===== src/rtl/riscv_pipe_pkg.sv =====
// rtl/riscv_pipe_pkg.sv - shared pipeline constants: control bundle bit map, bubble value, x0 index
package riscv_pipe_pkg;

    localparam int CTRL_W = 8;

    // Control bundle bit positions
    localparam int CTRL_REGWRITE = 0;
    localparam int CTRL_MEMREAD  = 1;
    localparam int CTRL_MEMWRITE = 2;
    localparam int CTRL_MEMTOREG = 3;
    localparam int CTRL_BRANCH   = 4;
    localparam int CTRL_ALUSRC   = 5;
    localparam int CTRL_ALUOP_LO = 6;
    localparam int CTRL_ALUOP_HI = 7;

    localparam logic [CTRL_W-1:0] CTRL_BUBBLE = '0;
    localparam logic [4:0]        REG_X0      = 5'd0;

endpackage


===== src/rtl/load_use_detect.sv =====
// rtl/load_use_detect.sv - combinational load-use hazard term between EX and ID
module load_use_detect
    import riscv_pipe_pkg::*;
(
    input  logic       ex_valid,
    input  logic       ex_memread,
    input  logic [4:0] ex_rd,
    input  logic       id_valid,
    input  logic [4:0] id_rs1,
    input  logic [4:0] id_rs2,
    input  logic       id_uses_rs1,
    input  logic       id_uses_rs2,
    output logic       lu
);

    logic rs1_hit;
    logic rs2_hit;

    // A source only conflicts if the instruction really reads it; x0 never conflicts
    always_comb begin
        rs1_hit = id_uses_rs1 && (id_rs1 == ex_rd);
        rs2_hit = id_uses_rs2 && (id_rs2 == ex_rd);
        lu      = id_valid && ex_valid && ex_memread && (ex_rd != REG_X0) && (rs1_hit || rs2_hit);
    end

endmodule


===== src/rtl/id_ex_stage.sv =====
// rtl/id_ex_stage.sv - ID/EX pipeline register with load-use stall, WB bypass, flush and hold (optional ID_EX_PERF_CNT_EN counters)
module id_ex_stage #(
    parameter int XLEN   = 64,
    parameter int CTRL_W = riscv_pipe_pkg::CTRL_W
) (
    input  logic              clk,
    input  logic              reset,
    input  logic              id_valid,
    input  logic [4:0]        id_rs1,
    input  logic [4:0]        id_rs2,
    input  logic [4:0]        id_rd,
    input  logic              id_uses_rs1,
    input  logic              id_uses_rs2,
    input  logic [XLEN-1:0]   id_rs1_data,
    input  logic [XLEN-1:0]   id_rs2_data,
    input  logic [XLEN-1:0]   id_imm,
    input  logic [XLEN-1:0]   id_pc,
    input  logic [CTRL_W-1:0] id_ctrl,
    input  logic              wb_regwrite,
    input  logic [4:0]        wb_rd,
    input  logic [XLEN-1:0]   wb_data,
    input  logic              flush,
    input  logic              hold,
    output logic              ex_valid,
    output logic [4:0]        ex_rs1,
    output logic [4:0]        ex_rs2,
    output logic [4:0]        ex_rd,
    output logic [XLEN-1:0]   ex_rs1_data,
    output logic [XLEN-1:0]   ex_rs2_data,
    output logic [XLEN-1:0]   ex_imm,
    output logic [XLEN-1:0]   ex_pc,
    output logic [CTRL_W-1:0] ex_ctrl,
    output logic              pc_write,
    output logic              ifid_write
`ifdef ID_EX_PERF_CNT_EN
    ,
    output logic [31:0]       stall_count,
    output logic [31:0]       flush_count
`endif
);

    import riscv_pipe_pkg::*;

    logic            lu;
    logic            stall;
    logic [XLEN-1:0] rs1_byp;
    logic [XLEN-1:0] rs2_byp;

    load_use_detect u_load_use_detect (
        .ex_valid    (ex_valid),
        .ex_memread  (ex_ctrl[CTRL_MEMREAD]),
        .ex_rd       (ex_rd),
        .id_valid    (id_valid),
        .id_rs1      (id_rs1),
        .id_rs2      (id_rs2),
        .id_uses_rs1 (id_uses_rs1),
        .id_uses_rs2 (id_uses_rs2),
        .lu          (lu)
    );

    // A taken branch kills the ID instruction anyway, so it must not be held back by lu
    assign stall      = lu && !flush;
    assign pc_write   = reset || !(hold || stall);
    assign ifid_write = pc_write;

    // Register file is written at the end of this cycle; pick the WB value up now
    always_comb begin
        rs1_byp = id_rs1_data;
        rs2_byp = id_rs2_data;
        if (wb_regwrite && (wb_rd != REG_X0) && (wb_rd == id_rs1)) begin
            rs1_byp = wb_data;
        end
        if (wb_regwrite && (wb_rd != REG_X0) && (wb_rd == id_rs2)) begin
            rs2_byp = wb_data;
        end
    end

    // Pipeline register: reset, then hold, then bubble on flush or load-use, else capture ID
    always_ff @(posedge clk) begin
        if (reset) begin
            ex_valid    <= 1'b0;
            ex_rs1      <= REG_X0;
            ex_rs2      <= REG_X0;
            ex_rd       <= REG_X0;
            ex_rs1_data <= '0;
            ex_rs2_data <= '0;
            ex_imm      <= '0;
            ex_pc       <= '0;
            ex_ctrl     <= CTRL_W'(CTRL_BUBBLE);
        end else if (!hold) begin
            if (flush || lu) begin
                ex_valid    <= 1'b0;
                ex_rs1      <= REG_X0;
                ex_rs2      <= REG_X0;
                ex_rd       <= REG_X0;
                ex_rs1_data <= '0;
                ex_rs2_data <= '0;
                ex_imm      <= '0;
                ex_pc       <= '0;
                ex_ctrl     <= CTRL_W'(CTRL_BUBBLE);
            end else begin
                ex_valid    <= id_valid;
                ex_rs1      <= id_rs1;
                ex_rs2      <= id_rs2;
                ex_rd       <= id_rd;
                ex_rs1_data <= rs1_byp;
                ex_rs2_data <= rs2_byp;
                ex_imm      <= id_imm;
                ex_pc       <= id_pc;
                ex_ctrl     <= id_ctrl;
            end
        end
    end

`ifdef ID_EX_PERF_CNT_EN
    // Event counters advance only on edges where the stage is not held
    always_ff @(posedge clk) begin
        if (reset) begin
            stall_count <= '0;
            flush_count <= '0;
        end else if (!hold) begin
            if (stall) begin
                stall_count <= stall_count + 32'd1;
            end
            if (flush) begin
                flush_count <= flush_count + 32'd1;
            end
        end
    end
`endif

endmodule

===== config.mk =====
export PLATFORM = asap7
export DESIGN_NAME = id_ex_stage
export DESIGN_NICKNAME = d
export VERILOG_FILES = /design/src/rtl/riscv_pipe_pkg.sv /design/src/rtl/load_use_detect.sv /design/src/rtl/id_ex_stage.sv
export SDC_FILE = /design/constraint.sdc
export NUM_CORES = 1
export LEC_CHECK = 0
export ABC_AREA = 1
export BUFFER_PORTS_ARGS = -buffer_cell BUFx2_ASAP7_75t_R
export CORE_ASPECT_RATIO = 1.25
export CORE_MARGIN = 1.2
export CORE_UTILIZATION = 51
export CORNER = WC
export DETAILED_ROUTE_END_ITERATION = 8
export GPL_TIMING_DRIVEN = 0
export HOLD_SLACK_MARGIN = 6.0
export PLACE_DENSITY = 0.82
export RECOVER_POWER = 25
export SKIP_LAST_GASP = 1
export SYNTH_ARGS = -nofsm -noshare
export SYNTH_HDL_FRONTEND = slang
export SYNTH_HIERARCHICAL = 1
export SYNTH_MINIMUM_KEEP_SIZE = 0
export SYNTH_SLANG_ARGS = --single-unit
export TNS_END_PERCENT = 1

===== constraint.sdc =====
# times in ps, capacitances in fF
create_clock -name clk -period 580 [get_ports clk]
set_clock_uncertainty 20 [all_clocks]
set_input_delay 29 -clock clk [delete_from_list [all_inputs] [get_ports clk]]
set_output_delay 29 -clock clk [all_outputs]
set_load 5 [all_outputs]

==> impl_results.md, run 1 <==
* Kind of critical path: register to register
* Clk pin slew, worst setup/hold paths at around 25 ps
* Hold/Removal Path Class: primary input to register
* Final hold slack at between 6 and 7 ps
* CP Capture Type: register
* Post-synthesis sequential area ratio at a little under two fifths
* N_diodes at 0
* Syn Std Cell Area at around 220 um^2
* Area delta synth->final at 59.42%
* Status: complete, but fails checks
* Port bufs at ~640
* Die Area at roughly 540 um^2
* Final ANT Viol Nets at 0
* Maximum number of pins on one net before global-route repair at 27
* Cell chain of the critical path: INVx2 -> XOR2x1 -> NOR2x1 -> NAND3x1 -> AOI21x1 -> NOR2x1 -> AND2x4 -> INVx1 -> BUFx10 -> BUFx6f -> AOI21x1 -> NAND2x1 -> BUFx2 -> AOI21x1
* CTS root buf: BUFx8
* Die Span X at 20.94 um
* M3 usage at between 30% and 40%
* WL final at approximately 9600 um
* Arrival time at the worst endpoint at between 600 and 700 ps
* Fmax at roughly 1.7 GHz
* Worst setup margin at -12.58 ps
* CTS tree: done
* Slew Limit Fails at 0
* Initial Util at about half
* Synth Warn # at 33
* Worst path slowest cell: DFFHQNx1
* Std cell rows at between 80 and 90
* Gp weighted congestion at approximately 0.63
* Critical Path Start Type: register
* Critical Path Max Stage Delay at 88 ps
* DRC violation count after routing at 0
* H-tree levels at 1
* Post-route insts no fill at between 3,000 and 4,000
* Buffer depth of the longest clock path at 3
* Cell count after placement at 2,687
* CP max FO at 10
* Total gr overflow at 0
* Slew headroom at a little over half
* Top cell type's share of synthesized area at ~37%
* M2 Use GR at 33.01%
* GRT Util Overall at ~17%
* Die Ht at 25.57 um
* Post-DP HPWL at between 5000 and 6000 um
* Global-route track usage on M4 at under 10%
* Async SR Flop Fraction at 0%
* Gr busiest metal: M3
* Syn nets at between 2,000 and 2,500
* Post-Syn Instances at approximately 1,900
* Routed wire per std cell at roughly 2.6 um
* RSZ-0062 raised after global routing: true
* Core Box Area at about 420 um^2
* Avg Synthesized Cell Area at around 0.12 um^2
* Final period utilization at 102.2%
* Primary flip-flop cell chosen by synthesis mapping: DFFHQNx1
* Worst slack at placement at -41.26 ps
* Fin crit period at around 590 ps
* First-pass iteration count of the detailed router at 4
* Pwr dens at 3390 nW/um^2
* Share of layout cells above drive strength 1 at between 50% and 60%
* Cts bufs inserted at 17
* Clk Latency, worst-skew pair at about 120 ps
* Vias in the first global route at 20,930
* 1st-iter DRT viols at 370
* Max cap viols at 0
* Area contributors post-synth: DFFHQNx1 37%, NAND2x1 15%, AOI21x1 14%, INVx1 9.6%, AO22x1 9.1%
* Via count at 25,040
* First-pass GRT wire length at 11,590 um
* Num ports at between 600 and 700
* Worst vdd ir at 2.147 mV
* Power consumption at 1184 uW
* CTS Sinks at 280
* Leak at about 4.6 uW
* Endpoints failing setup at 13
* Most common cell on crit path: AOI21x1
* Failing checks: negative setup slack
* Req. time, crit path at about 650 ps
* Fin. Hold Viols at 0
* Worst slew pin tran at 145.9 ps
* Util after Layout at about 82%
* Flops & latches, synth at 280
* Synth cell count leaders: 481 x INVx1, 385 x NAND2x1, 280 x DFFHQNx1
* Most numerous cell in the Yosys netlist: INVx1
* Synth cell types at 26
* Cell taking the most area after synthesis: DFFHQNx1
* DR vias/cell at approximately 6.8
* Post-layout nets at 3,862
cells by family after synthesis:
family	synth area share, %
simple gates	23.11
compound gates	23.04
buf+inv	14.60
flops	37.27
xor+xnor	1.970
worst paths after layout:
check | from | endpoint | slack (ps) | cells past startpoint
max | ex_rd[3]$_SDFFE_PP0N_ | ex_rs1_data[34]$_SDFFE_PP0N_ | -13 | 14
min | id_rs2_data[59] | ex_rs2_data[59]$_SDFFE_PP0N_ | 6 | 7
max reg2reg | ex_rd[3]$_SDFFE_PP0N_ | ex_rs1_data[34]$_SDFFE_PP0N_ | -13 | 14
min reg2reg | ex_rs1_data[26]$_SDFFE_PP0N_ | ex_rs1_data[26]$_SDFFE_PP0N_ | 78 | 3
metrics by stage:
step | TNS, ps | area [um^2]
detailed placement | -2917 | 270.3
floorplan | 0 | 219.1
global placement | -2281 | 270.3
CTS | 0 | 318.0
finish | -69.67 | 349.2
global route | -406.7 | 349.2
critical path: cells and delay by family (launching register included):
kind | cells | cell delay [ps]
AOI/OAI and AO/OA | 3 | 80
DFF | 1 | 88
buffers and inverters | 5 | 183
xor gates and xnor gates | 1 | 43
and+or+nand+nor | 5 | 139
flip-flops by register name, summed over array words and instances (netlist names):
name / flops
ex_ctrl: 8
ex_rs2: 5
ex_valid: 1
ex_rd: 5
ex_rs1_data: 64
ex_rs1: 5
ex_rs2_data: 64
ex_pc: 64
ex_imm: 64
cells in the final DEF (no fill, tap or decap), types with 6 or more instances in the layout:
master,netlist,layout
BUFx2,80,1684
AO22x1,152,152
AOI21x1,258,258
XOR2x1,10,10
NOR2x1,9,9
AND2x2,154,153
INVx1,481,476
NAND2x1,385,385
XNOR2x2,6,6
BUFx6f,26,33
BUFx16f,0,14
BUFx4f,0,6
XOR2x2,10,10
DFFHQNx1,280,280
per-layer routing:
metal / routed length [um] / share of wire (%)
M2: 2524 / 26
M3: 4812 / 50
M4: 1508 / 16
M5: 777 / 8.1
M6: 3 / 0.031
M7: 9 / 0.093
repair_timing:
| item | CTS | global route |
|---|---|---|
| pin swaps | 0 | 2 |
| resized for setup | 9 | 14 |
| setup buffers | 0 | 5 |
| hold endpoints to repair | 280 | 144 |
| endpoints found under the setup margin | 112 | 189 |
| hold buffers | 547 | 418 |
power by group:
group          leakage, uW  internal [uW]  total, uW  switching, uW
clock                0.164            215        385            169
sequential           0.737            472        479           6.49
combinational         3.66            151        320            165
cell type report:
cell class                 count  area [um^2]
buffer                       118        11.39
clock buffer                  26        7.436
clock inverter                 2       0.2041
fill                        1290        74.62
inverter                     481        21.11
multi-input combinational   1003        105.5
sequential                   280        81.65
tap                          170        4.957
timing repair buffer        1605        117.0
(Power assumes the default switching activity.)
==> inputs of run 2 (changes only) <==
--- a/config.mk
+++ b/config.mk
@@ -9,17 +9,15 @@
 export BUFFER_PORTS_ARGS = -buffer_cell BUFx2_ASAP7_75t_R
 export CORE_ASPECT_RATIO = 1.25
 export CORE_MARGIN = 1.2
-export CORE_UTILIZATION = 51
+export CORE_UTILIZATION = 53
 export CORNER = WC
 export DETAILED_ROUTE_END_ITERATION = 8
 export GPL_TIMING_DRIVEN = 0
 export HOLD_SLACK_MARGIN = 6.0
-export PLACE_DENSITY = 0.82
+export PLACE_DENSITY = 0.83
 export RECOVER_POWER = 25
 export SKIP_LAST_GASP = 1
 export SYNTH_ARGS = -nofsm -noshare
 export SYNTH_HDL_FRONTEND = slang
-export SYNTH_HIERARCHICAL = 1
-export SYNTH_MINIMUM_KEEP_SIZE = 0
 export SYNTH_SLANG_ARGS = --single-unit
 export TNS_END_PERCENT = 1
==> impl_results.md, run 2 <==
* Syn Std Cell Area at 243.4 um^2 (was 219.1 um^2)
* CTS Sinks at 280 (unchanged)
* Worst Hold Depth at 5 (was 7)
* Clk Latency, worst-skew pair at 129 ps (was 123 ps)
* Synth cell types at 20 (was 26)
* Syn nets at 2,351 (was 2,238)
* RSZ-0062 raised after global routing: true (unchanged)
* Post-synthesis sequential area ratio at 33.54% (was 37.27%)
* Total gr overflow at 0 (unchanged)
* Final ANT Viol Nets at 0 (unchanged)
* Area delta synth->final at 61.55% (was 59.42%)
* Kind of critical path: register to register (unchanged)
* Final hold slack at -57.98 ps (was 6.091 ps)
* Vias in the first global route at 22,760 (was 20,930)
* Avg Synthesized Cell Area at 0.1220 um^2 (was 0.1164 um^2)
* Std cell rows at 88 (was 85)
* Die Ht at 26.36 um (was 25.57 um)
* Critical path launch point: ex_rd[0]$_SDFFE_PP0N_ (was ex_rd[3]$_SDFFE_PP0N_)
* Num ports at 638 (unchanged)
* Cell count after placement at 2,806 (was 2,687)
* R2R cell count at 12 (was 14)
* M3 usage at 40.56% (was 35.93%)
* Critical Path Start Type: register (unchanged)
* DR vias/cell at 7.105 (was 6.794)
* Post-route insts no fill at 4,095 (was 3,685)
* CP max FO at 10 (unchanged)
* Power consumption at 1222 uW (was 1184 uW)
* Buffer depth of the longest clock path at 3 (unchanged)
* Die Area at 568.5 um^2 (was 535.3 um^2)
* Cell taking the most area after synthesis: DFFHQNx1 (unchanged)
* CTS tree: done (unchanged)
* Worst R2R Setup Slack at -15 ps (was -13 ps)
* M2 Use GR at 33.16% (was 33.01%)
* Fin. Hold Viols at 16 (was 0)
* Req. time, crit path at 672 ps (was 649 ps)
* H-tree levels at 1 (unchanged)
* First-pass iteration count of the detailed router at 6 (was 4)
* Post-layout nets at 4,264 (was 3,862)
* Hold/Removal Path Class: primary input to register (unchanged)
* N_diodes at 0 (unchanged)
* Synth cell count leaders: 691 x NAND2x1, 286 x INVx1, 282 x AOI21x1 (was 481 x INVx1, 385 x NAND2x1, 280 x DFFHQNx1)
* Post-DP HPWL at 5793 um (was 5207 um)
* Port bufs at 635 (unchanged)
* Arrival time at the worst endpoint at 687 ps (was 662 ps)
* Core Box Area at 454.2 um^2 (was 423.8 um^2)
* Area contributors post-synth: DFFHQNx1 34%, NAND2x1 25%, AOI21x1 14%, NAND3x1 8.7%, OAI21x1 6.2% (was DFFHQNx1 37%, NAND2x1 15%, AOI21x1 14%, INVx1 9.6%, AO22x1 9.1%)
* Worst vdd ir at 2.224 mV (was 2.147 mV)
* First-pass GRT wire length at 13,330 um (was 11,590 um)
* DRC violation count after routing at 0 (unchanged)
* Async SR Flop Fraction at 0% (unchanged)
* GRT Util Overall at 18.98% (was 17.37%)
* Pwr dens at 3108 nW/um^2 (was 3390 nW/um^2)
* Worst slew pin tran at 124.5 ps (was 145.9 ps)
* Global-route track usage on M4 at 8.800% (was 8.075%)
* Synth Warn # at 1 (was 33)
* Max cap viols at 0 (unchanged)
* Failing checks: negative hold slack, negative setup slack (was negative setup slack)
* WL final at 11,940 um (was 9636 um)
* Final period utilization at 102.6% (was 102.2%)
* FF-to-FF Start: ex_rd[0]$_SDFFE_PP0N_ (was ex_rd[3]$_SDFFE_PP0N_)
* Commonest cells after routing, fill and taps aside: 1,997 x BUFx2, 691 x NAND2x1, 286 x INVx1 (was 1,684 x BUFx2, 476 x INVx1, 385 x NAND2x1)
* Status: complete, but fails checks (unchanged)
* Fill cells at 1,234 (was 1,290)
* Cts bufs inserted at 17 (unchanged)
* Initial Util at 53.59% (was 51.68%)
* 1st-iter DRT viols at 463 (was 370)
* Fmax at 1.681 GHz (was 1.688 GHz)
* Endpoints failing setup at 70 (was 13)
* Via count at 29,100 (was 25,040)
* Maximum number of pins on one net before global-route repair at 24 (was 27)
* Util after Layout at 86.58% (was 82.39%)
* Primary flip-flop cell chosen by synthesis mapping: DFFHQNx1 (unchanged)
* Top cell type's share of synthesized area at 33.54% (was 37.27%)
* Clk pin slew, worst setup/hold paths at 27 ps (was 25 ps)
* Die Span X at 21.57 um (was 20.94 um)
* CTS root buf: BUFx8 (unchanged)
* Most numerous cell in the Yosys netlist: NAND2x1 (was INVx1)
* Routed wire per std cell at 2.916 um (was 2.615 um)
* Commonest non-fill, non-tap cell in the layout: BUFx2 (unchanged)
* Fin crit period at 595.0 ps (was 592.6 ps)
* Slew Limit Fails at 0 (unchanged)
* CP Capture Type: register (unchanged)
* Hold path start: id_rs1_data[4] (was id_rs2_data[59])
* Gr busiest metal: M3 (unchanged)
* Flops & latches, synth at 280 (unchanged)
* Gp weighted congestion at 0.5910 (was 0.6324)
* Leak at 4.994 uW (was 4.557 uW)
* Worst setup margin at -15.00 ps (was -12.58 ps)
* Post-Syn Instances at 1,995 (was 1,882)
* Share of layout cells above drive strength 1 at 53.64% (was 54.99%)
* Worst slack at placement at 84.22 ps (was -41.26 ps)
* Slew headroom at 61.11% (was 54.42%)
-- run 2: cell count changes in the layout (fill, tap and decap cells not counted), moves of 24 or more --
cell	before	now
INVx1	476	286
OAI21x1	3	130
NAND2x1	385	691
BUFx2	1684	1997
NAND3x1	4	132
AOI21x1	258	282
AO22x1	152	0
AND2x2	153	0
-- run 2: final cells by class --
| type | count | area (um^2) | area share, % |
|---|---|---|---|
| inverters | 287 | 12.57 | 3.196 |
| well taps | 176 | 5.132 | 1.305 |
| repair buffers | 1895 | 138.2 | 35.14 |
| clock inverters | 2 | 0.2187 | 0.05562 |
| clock buffers | 28 | 6.386 | 1.624 |
| plain buffers | 148 | 13.41 | 3.411 |
| multi-input cells | 1279 | 135.7 | 34.51 |
| flip-flops and latches | 280 | 81.65 | 20.76 |
-- run 2: cells by family (layout without fill, tap and decap cells) --
kind of cell    Yosys count  in the layout  share of synthesized area, %
compound gates          412            412                         19.74
xor+xnor                 24             24                         1.581
buf+inv                 436           2360                         10.70
flops                   280            280                         33.54
simple gates            843            843                         34.43
-- run 2: timing repair --
action | CTS | global route
hold buffers | 568 | 686
setup buffers | 1 | 5
pin swaps | 0 | 6
setup endpoints to repair | 1 | 40
hold endpoints to repair | 280 | 138
gates resized for setup | 0 | 1
-- run 2: per-layer routing --
metal  wire length [um]  up-vias
M1                    -     9931
M2                 2923    14720
M3                 5924     3561
M4                 1844      866
M5                 1220       16
M6                    7        6
M7                   22        -
-- run 2: per-stage QoR --
step,cell area [um^2],TNS [ps]
after floorplan,243.4,0
after global placement,294.8,0
after detailed placement,294.8,0
after CTS,342.9,0
after global routing,393.2,-827.8
final,393.2,-277.4
-- run 2: path summary, 6_finish.rpt --
check / to
hold / removal: ex_rs1_data[4]$_SDFFE_PP0N_
setup reg to reg: ex_rd[3]$_SDFFE_PP0N_
setup / recovery: ex_rd[3]$_SDFFE_PP0N_
hold reg to reg: ex_rs1_data[3]$_SDFFE_PP0N_
-- run 2: power by group --
| group | internal [uW] | switching (uW) |
|---|---|---|
| Sequential | 472 | 7.24 |
| Combinational | 168 | 217 |
| Clock | 178 | 174 |
| Total | 818 | 399 |
-- run 2: critical path, cell delays in order, from the launching register on --
cell and delay, ps:
DFFHQNx1 105, XNOR2x2 57, NOR2x1 21, NAND3x1 37, NAND2x1 28, AOI21x1 22, BUFx3 54, BUFx6f 55
BUFx6f 47, NAND2x1 21, BUFx2 33, AOI21x1 19, BUFx2 39
